<file path="src/rtl/mvau_act_feeder.sv">
// -----------------------------------------------------------------------------
// mvau_act_feeder
//
// Transmit side of the MVAU input-activation stream. Accepts one input vector
// (SF words of TI bits) from the upstream layer over valid/ready, buffers it,
// then replays it NF times back-to-back on a valid-only output, one word per
// cycle. mvau has no backpressure, so a replay always runs to completion.
//
// Configuration macro:
//   MVAU_FEEDER_DBUF_EN  defined   -> two ping-pong banks; the next vector loads
//                                     while the current one is replayed.
//                        undefined -> a single bank; upstream is held off from
//                                     the last accept until the replay ends.
//
// Parameters:
//   SIMD   activation elements per stream word
//   TSRCI  bits per activation element
//   SF     words per input vector (>= 1)
//   NF     replays per vector (>= 1)
//   TI     stream word width, TSRCI*SIMD (derived, not overridable)
//
// Ports:
//   clk      in   1   clock, all logic on posedge
//   rst      in   1   synchronous active-high reset
//   s_data   in   TI  upstream activation word
//   s_valid  in   1   s_data valid
//   s_ready  out  1   feeder can take s_data (word taken when s_valid && s_ready)
//   out      out  TI  activation word to mvau.in
//   out_v    out  1   out valid, to mvau.in_v
// -----------------------------------------------------------------------------
module mvau_act_feeder #(
  parameter  int SIMD  = 2,
  parameter  int TSRCI = 4,
  parameter  int SF    = 3,
  parameter  int NF    = 2,
  localparam int TI    = TSRCI * SIMD
) (
  input  logic          clk,
  input  logic          rst,
  input  logic [TI-1:0] s_data,
  input  logic          s_valid,
  output logic          s_ready,
  output logic [TI-1:0] out,
  output logic          out_v
);

  localparam int PW = (SF > 1) ? $clog2(SF) : 1;
  localparam int RW = (NF > 1) ? $clog2(NF) : 1;

`ifdef MVAU_FEEDER_DBUF_EN
  localparam logic DBUF = 1'b1;
`else
  localparam logic DBUF = 1'b0;
`endif

  typedef enum logic {
    IDLE   = 1'b0,
    REPLAY = 1'b1
  } state_e;

  // Bank 1 is only ever written in the double-buffered build.
  logic [TI-1:0] mem_q [2][SF];
  logic          mem_we;

  state_e        state_q,   state_d;
  logic [1:0]    full_q,    full_d;
  logic          wb_q,      wb_d;
  logic          rb_q,      rb_d;
  logic [PW-1:0] wr_ptr_q,  wr_ptr_d;
  logic [PW-1:0] rd_ptr_q,  rd_ptr_d;
  logic [RW-1:0] rep_cnt_q, rep_cnt_d;
  logic [TI-1:0] out_q,     out_d;
  logic          out_v_q,   out_v_d;
  logic          s_ready_q, s_ready_d;
  logic          accept;

  assign s_ready = s_ready_q;
  assign out     = out_q;
  assign out_v   = out_v_q;

  always_comb begin
    // NOTE: every signal written here gets a default first so no path through
    // the block leaves it unassigned, which would otherwise infer a latch.
    state_d   = state_q;
    full_d    = full_q;
    wb_d      = wb_q;
    rb_d      = rb_q;
    wr_ptr_d  = wr_ptr_q;
    rd_ptr_d  = rd_ptr_q;
    rep_cnt_d = rep_cnt_q;
    out_d     = out_q;
    out_v_d   = 1'b0;
    mem_we    = 1'b0;

    accept = s_valid && s_ready_q;

    // Write side: fill bank[wb] word by word; the last word seals the bank.
    if (accept) begin
      mem_we = 1'b1;
      if (wr_ptr_q == PW'(SF - 1)) begin
        wr_ptr_d     = '0;
        full_d[wb_q] = 1'b1;
        wb_d         = DBUF ? ~wb_q : 1'b0;
      end else begin
        wr_ptr_d = wr_ptr_q + 1'b1;
      end
    end

    // Read side: one word per cycle while replaying; the last word of the
    // last replay releases the bank and moves to the other one.
    if (state_q == REPLAY) begin
      out_d   = mem_q[rb_q][rd_ptr_q];
      out_v_d = 1'b1;
      if (rd_ptr_q == PW'(SF - 1)) begin
        rd_ptr_d = '0;
        if (rep_cnt_q == RW'(NF - 1)) begin
          rep_cnt_d    = '0;
          full_d[rb_q] = 1'b0;
          rb_d         = DBUF ? ~rb_q : 1'b0;
        end else begin
          rep_cnt_d = rep_cnt_q + 1'b1;
        end
      end else begin
        rd_ptr_d = rd_ptr_q + 1'b1;
      end
    end

    // Replay continues without a bubble whenever the next read bank is
    // already sealed, including one sealed on this very edge.
    state_d = full_d[rb_d] ? REPLAY : IDLE;

    // A bank freed on this edge is offered upstream only from the next edge
    // on (second term), so s_ready never rises in the same cycle as the free.
    s_ready_d = !full_d[wb_d] && !full_q[wb_d];
  end

  // NOTE: sequential state uses non-blocking assignments so every flop samples
  // the pre-edge values, independent of statement order.
  always_ff @(posedge clk) begin
    if (rst) begin
      state_q   <= IDLE;
      full_q    <= '0;
      wb_q      <= 1'b0;
      rb_q      <= 1'b0;
      wr_ptr_q  <= '0;
      rd_ptr_q  <= '0;
      rep_cnt_q <= '0;
      out_q     <= '0;
      out_v_q   <= 1'b0;
      s_ready_q <= 1'b0;
    end else begin
      state_q   <= state_d;
      full_q    <= full_d;
      wb_q      <= wb_d;
      rb_q      <= rb_d;
      wr_ptr_q  <= wr_ptr_d;
      rd_ptr_q  <= rd_ptr_d;
      rep_cnt_q <= rep_cnt_d;
      out_q     <= out_d;
      out_v_q   <= out_v_d;
      s_ready_q <= s_ready_d;
    end
  end

  // NOTE: the storage array is deliberately not reset; the full flags gate
  // every read, so stale contents are never emitted.
  always_ff @(posedge clk) begin
    if (mem_we) begin
      mem_q[wb_q][wr_ptr_q] <= s_data;
    end
  end

endmodule

</file>
<file path="config.mk">
export PLATFORM = asap7
export DESIGN_NAME = mvau_act_feeder
export DESIGN_NICKNAME = d
export VERILOG_FILES = /design/src/rtl/mvau_act_feeder.sv
export SDC_FILE = /design/constraint.sdc
export NUM_CORES = 1
export LEC_CHECK = 0
export BUFFER_PORTS_ARGS = -buffer_cell BUFx2_ASAP7_75t_R
export CAP_MARGIN = 10
export CORE_UTILIZATION = 40
export CORNER = TC
export CTS_CLUSTER_DIAMETER = 8
export CTS_CLUSTER_SIZE = 16
export DETAILED_ROUTE_END_ITERATION = 8
export PLACE_DENSITY = 0.56
export SYNTH_ARGS = -nofsm -noshare
export SYNTH_HDL_FRONTEND = slang
export SYNTH_SLANG_ARGS = --single-unit
</file>
<file path="constraint.sdc">
# times in ps, capacitances in fF
create_clock -name clk -period 250 [get_ports clk]
set_input_delay 50 -clock clk [delete_from_list [all_inputs] [get_ports clk]]
set_output_delay 50 -clock clk [all_outputs]
set_load 2 [all_outputs]
</file>
==> impl_results.html <==
<table>
<tr><th>Metric</th><th>Value</th></tr>
<tr><th colspan="2">Outcome</th></tr>
<tr><td>Run status</td><td>finished, final reports clean</td></tr>
<tr><th colspan="2">Route</th></tr>
<tr><td>Total length of routed wires</td><td>810 µm</td></tr>
<tr><td>Total iterations of the first detailed-routing run</td><td>4</td></tr>
<tr><td>DRC marker count from the first detailed-route iteration</td><td>57</td></tr>
<tr><td>Total number of vias</td><td>2781</td></tr>
<tr><td>DR vias/cell</td><td>6.35</td></tr>
<tr><td>Post-DRT Antenna Nets</td><td>0</td></tr>
<tr><td>Routed M4 length</td><td>54 µm</td></tr>
<tr><td>Total routed wire length on the M2 layer</td><td>350 µm</td></tr>
<tr><td>M3 Routed Length</td><td>386 µm</td></tr>
<tr><td>DRC violations left</td><td>0</td></tr>
<tr><td>Average wire per cell in the routed design</td><td>1.85 µm</td></tr>
<tr><th colspan="2">CTS</th></tr>
<tr><td>Number of buffers inserted during clock tree synthesis</td><td>9</td></tr>
<tr><td>Level count of the clock H-tree</td><td>3</td></tr>
<tr><td>Sinks on Clock Net</td><td>68</td></tr>
<tr><td>Worst-Skew Late Latency</td><td>66 ps</td></tr>
<tr><td>Clock tree root buffer cell</td><td>BUFx2</td></tr>
<tr><td>Clock-pin slew on the worst setup and hold paths</td><td>33 ps</td></tr>
<tr><td>Bufs on Longest Clock Path</td><td>2</td></tr>
<tr><td>Clock tree from TritonCTS</td><td>built</td></tr>
<tr><th colspan="2">Layout</th></tr>
<tr><td># diodes</td><td>0</td></tr>
<tr><td># fillers</td><td>557</td></tr>
<tr><td>Fin util</td><td>46.4%</td></tr>
<tr><td>Number of nets in the layout</td><td>368</td></tr>
<tr><td>Finished Layout Cells</td><td>438</td></tr>
<tr><td>Layout overhead on the synthesized area</td><td>11.7%</td></tr>
<tr><td>Proportion of layout cells with a drive suffix above 1</td><td>39.8%</td></tr>
<tr><th colspan="2">Power</th></tr>
<tr><td>Share of power burned in registers</td><td>52.9%</td></tr>
<tr><td>Switching share of power</td><td>23.8%</td></tr>
<tr><td>Leakage</td><td>49.3 nW</td></tr>
<tr><td>Total power draw</td><td>733 µW</td></tr>
<tr><td>Gate power share</td><td>13.3%</td></tr>
<tr><td>Clock network fraction of total power</td><td>33.8%</td></tr>
<tr><td>Net Sw Power</td><td>175 µW</td></tr>
<tr><td>Pwr per Cell Area</td><td>14600 nW/µm²</td></tr>
<tr><td>Maximum ir drop on the vdd rail</td><td>7.84 mV</td></tr>
<tr><td>Cell internal pwr</td><td>559 µW</td></tr>
<tr><th colspan="2">Synthesis</th></tr>
<tr><td>Cell types with the largest area share after synthesis</td><td>DFFHQNx1, NAND2x1, OA21x2</td></tr>
<tr><td>Number of unique standard cell types used by synthesis</td><td>31</td></tr>
<tr><td>Cells after synthesis</td><td>326</td></tr>
<tr><td>Number of storage elements in the synthesis netlist</td><td>68</td></tr>
<tr><td>Synthesis warning total</td><td>1</td></tr>
<tr><td>Area share of the leading cell type in the synthesized netlist</td><td>44.2%</td></tr>
<tr><td>Post-Synthesis Mean Instance Area</td><td>0.138 µm²</td></tr>
<tr><td>Post-Synthesis Cell Area</td><td>44.9 µm²</td></tr>
<tr><td>Cell taking the most area after synthesis</td><td>DFFHQNx1</td></tr>
<tr><td>Register area share after synthesis</td><td>44.2%</td></tr>
<tr><td>Synth Net Count</td><td>337</td></tr>
<tr><th colspan="2">Worst setup path</th></tr>
<tr><td>Required @ worst endpoint</td><td>311 ps</td></tr>
<tr><td>Worst-path maximum fanout</td><td>21</td></tr>
<tr><td>R2R setup slack</td><td>12 ps</td></tr>
<tr><td>Worst Setup Start Kind</td><td>flop</td></tr>
<tr><td>Kind of end point of the critical path</td><td>flop</td></tr>
<tr><td>Setup CP Type</td><td>flop to flop</td></tr>
<tr><td>Critical path's top delay family</td><td>compound AO/OA/AOI/OAI gates</td></tr>
<tr><td>Worst EP arrival</td><td>298 ps</td></tr>
<tr><td>Critical Path, Cell by Cell</td><td>BUFx6f -&gt; OR2x2 -&gt; OAI21x1 -&gt; AO222x2 -&gt; OA211x2</td></tr>
<tr><td>Largest stage delay on the critical path</td><td>79 ps</td></tr>
<tr><td>Slowest-stage cell, CP</td><td>DFFHQNx1</td></tr>
<tr><td>Count of buffer and inverter cells on the critical path</td><td>1</td></tr>
<tr><th colspan="2">Global route</th></tr>
<tr><td>Wire length of the first global-routing pass</td><td>1300 µm</td></tr>
<tr><td>Sum of overflow across all layers after global routing</td><td>0</td></tr>
<tr><td>Largest net degree at the start of global routing</td><td>22</td></tr>
<tr><td>Overall track demand over capacity in global routing</td><td>6.49%</td></tr>
<tr><td>Vias in the first global route</td><td>2586</td></tr>
<tr><th colspan="2">STA</th></tr>
<tr><td>Worst Skew</td><td>6.23 ps</td></tr>
<tr><td>Final hold violation count</td><td>0</td></tr>
<tr><td>Relative slew margins</td><td>79.4%</td></tr>
<tr><td>Final count of pins violating max slew</td><td>0</td></tr>
<tr><td>Peak clock frequency supported by timing</td><td>4210 MHz</td></tr>
<tr><td># setup viols final</td><td>0</td></tr>
<tr><td>Tightest Pin Transition</td><td>65.9 ps</td></tr>
<tr><td>Final period demand of the worst path</td><td>238 ps</td></tr>
<tr><td>WHS</td><td>9.65 ps</td></tr>
<tr><td>Sum Neg Setup Slack</td><td>0 ps</td></tr>
<tr><td>RSZ-0062 raised after global routing</td><td>no</td></tr>
<tr><td>Share of the clock period used by the worst path after layout</td><td>95.0%</td></tr>
<tr><th colspan="2">Flow run</th></tr>
<tr><td>Max cap viols</td><td>0</td></tr>
<tr><th colspan="2">Place</th></tr>
<tr><td>Total of buffers placed on input and output ports</td><td>20</td></tr>
<tr><td>Dpl cells</td><td>419</td></tr>
<tr><td>Placed wire-length estimate after detailed placement</td><td>555 µm</td></tr>
<tr><td>Final estimated routing congestion in global placement</td><td>0.549</td></tr>
<tr><th colspan="2">Floorplan</th></tr>
<tr><td>Row count</td><td>38</td></tr>
<tr><td>Die Wd</td><td>12.6 µm</td></tr>
<tr><td>Core box area</td><td>108 µm²</td></tr>
<tr><td>Die Outline Area</td><td>159 µm²</td></tr>
<tr><td>Initial standard-cell utilization of the core</td><td>41.5%</td></tr>
<tr><td>Die extent in y</td><td>12.6 µm</td></tr>
<tr><td>Number of top-level design ports</td><td>21</td></tr>
<tr><th colspan="2">Worst hold path</th></tr>
<tr><td>Min-Delay Path Class</td><td>input port to flop</td></tr>
</table>
synthesized netlist by cell type:
| master | instances |
|---|---|
| NOR2x1 | 16 |
| BUFx3 | 3 |
| INVx2 | 4 |
| AO32x1 | 1 |
| AND5x2 | 1 |
| AOI211x1 | 1 |
| NOR2x2 | 1 |
| AND4x1 | 1 |
| AND3x1 | 10 |
| AND2x2 | 8 |
| OA211x2 | 8 |
| AND3x4 | 1 |
| OA21x2 | 38 |
| OA31x2 | 1 |
| BUFx4f | 1 |
| OR2x2 | 17 |
| AO21x2 | 1 |
| OAI21x1 | 17 |
| BUFx6f | 7 |
| OR4x1 | 3 |
| AOI21x1 | 4 |
| AO21x1 | 24 |
| DFFHQNx1 | 68 |
| NAND2x2 | 1 |
| OR3x1 | 5 |
| INVx1 | 21 |
| NAND2x1 | 45 |
| BUFx12f | 2 |
| AO222x2 | 7 |
| BUFx2 | 7 |
| OR5x1 | 2 |
cells by family after synthesis:
logic type,count (synthesis),share of synthesized area (%)
AND/OR/NAND/NOR,111,22.9
buffers and inverters,45,7.99
flip-flops,68,44.2
AO/OA/AOI/OAI,102,25.0
worst reg2reg max path, delay by kind of cell, from the launching register on:
family | cells | stage delay, ps
compound gates | 3 | 84
flops | 1 | 79
buf+inv | 1 | 37
simple gates | 1 | 34
per-layer routing:
| layer | GRT usage [%] | share of wire [%] | vias to the layer above |
|---|---|---|---|
| M7 | 0 | 0 | - |
| M6 | 0 | 0 | 0 |
| M5 | 2.14 | 2.2 | 0 |
| M1 | - | - | 1166 |
| M4 | 2.71 | 6.7 | 19 |
| M3 | 12.2 | 48 | 82 |
| M2 | 14.8 | 43 | 1514 |
repair_timing:
item / 4_1_cts / 5_1_grt
endpoints found under the hold margin: 1 / 0
endpoints found under the setup margin: 0 / 1
hold buffers: 1 / 0
setup buffers: 0 / 2
resized for setup: 0 / 1
sequential cells by signal, indices dropped and copies added, names as in the netlist:
register and flops:
mem_q 48, s_ready 1, out 8, rep_cnt_q 1, state_q 1, wr_ptr_q 2
rd_ptr_q 2, out_v 1, full_q 2, rb_q 1, wb_q 1
worst paths after layout:
| kind | from | endpoint | depth (start not counted) |
|---|---|---|---|
| min | s_data[0] | mem_q[0][16]$_DFFE_PP_ | 2 |
| max reg2reg | rb_q$_SDFF_PP0_ | out[0]$_SDFFE_PP0P_ | 5 |
| max | rb_q$_SDFF_PP0_ | out[0]$_SDFFE_PP0P_ | 5 |
| min reg2reg | mem_q[0][19]$_DFFE_PP_ | mem_q[0][19]$_DFFE_PP_ | 1 |
area by class of cell:
type | instances | area [µm²] | area share, %
clock buffer | 15 | 1.85 | 3.69
tap | 76 | 2.22 | 4.42
inverter | 25 | 1.17 | 2.33
sequential | 68 | 19.8 | 39.5
timing repair buffer | 40 | 3.54 | 7.07
clock inverter | 1 | 0.0729 | 0.145
multi-input combinational | 213 | 21.5 | 42.8
power by group through the flow:
stage / sequential, mW / combinational, mW / clock (mW)
6_report: 0.388 / 0.0978 / 0.248
3_3_place_gp: 0.403 / 0.0960 / 0
4_1_cts: 0.388 / 0.0974 / 0.252
5_1_grt: 0.390 / 0.104 / 0.262
3_5_place_dp: 0.402 / 0.0965 / 0
2_1_floorplan: 0.400 / 0.0848 / 0
per-stage QoR:
| step | setup slack (ps) | area (µm²) |
|---|---|---|
| finish | 12.5 | 50.1 |
| detailed placement | 22.3 | 48.0 |
| floorplan | 18.7 | 44.9 |
| global route | 0.227 | 50.1 |
| global placement | 22.7 | 48.0 |
| CTS | 2.94 | 50.0 |
cell usage in the layout (no fill, tap or decap):
| master | n |
|---|---|
| DFFHQNx1 | 68 |
| NAND2x1 | 45 |
| OA21x2 | 38 |
| BUFx2 | 32 |
| AO21x1 | 24 |
| INVx1 | 21 |
| OR2x2 | 17 |
| OAI21x1 | 17 |
| NOR2x1 | 16 |
| BUFx3 | 13 |
| AND3x1 | 10 |
| AND2x2 | 8 |
| OA211x2 | 8 |
| AO222x2 | 7 |
| BUFx6f | 6 |
| OR3x1 | 5 |
| AOI21x1 | 4 |
| INVx2 | 3 |
| OR4x1 | 3 |
| BUFx10 | 3 |
| INVx3 | 2 |
| OR5x1 | 2 |
| NOR2x2 | 1 |
| AND3x4 | 1 |
| NAND2x2 | 1 |
| OA31x2 | 1 |
| AO21x2 | 1 |
| AND5x2 | 1 |
| AOI211x1 | 1 |
| AND4x1 | 1 |
| AO32x1 | 1 |
| BUFx24 | 1 |
No activity file was read; power rests on OpenSTA's default activity.
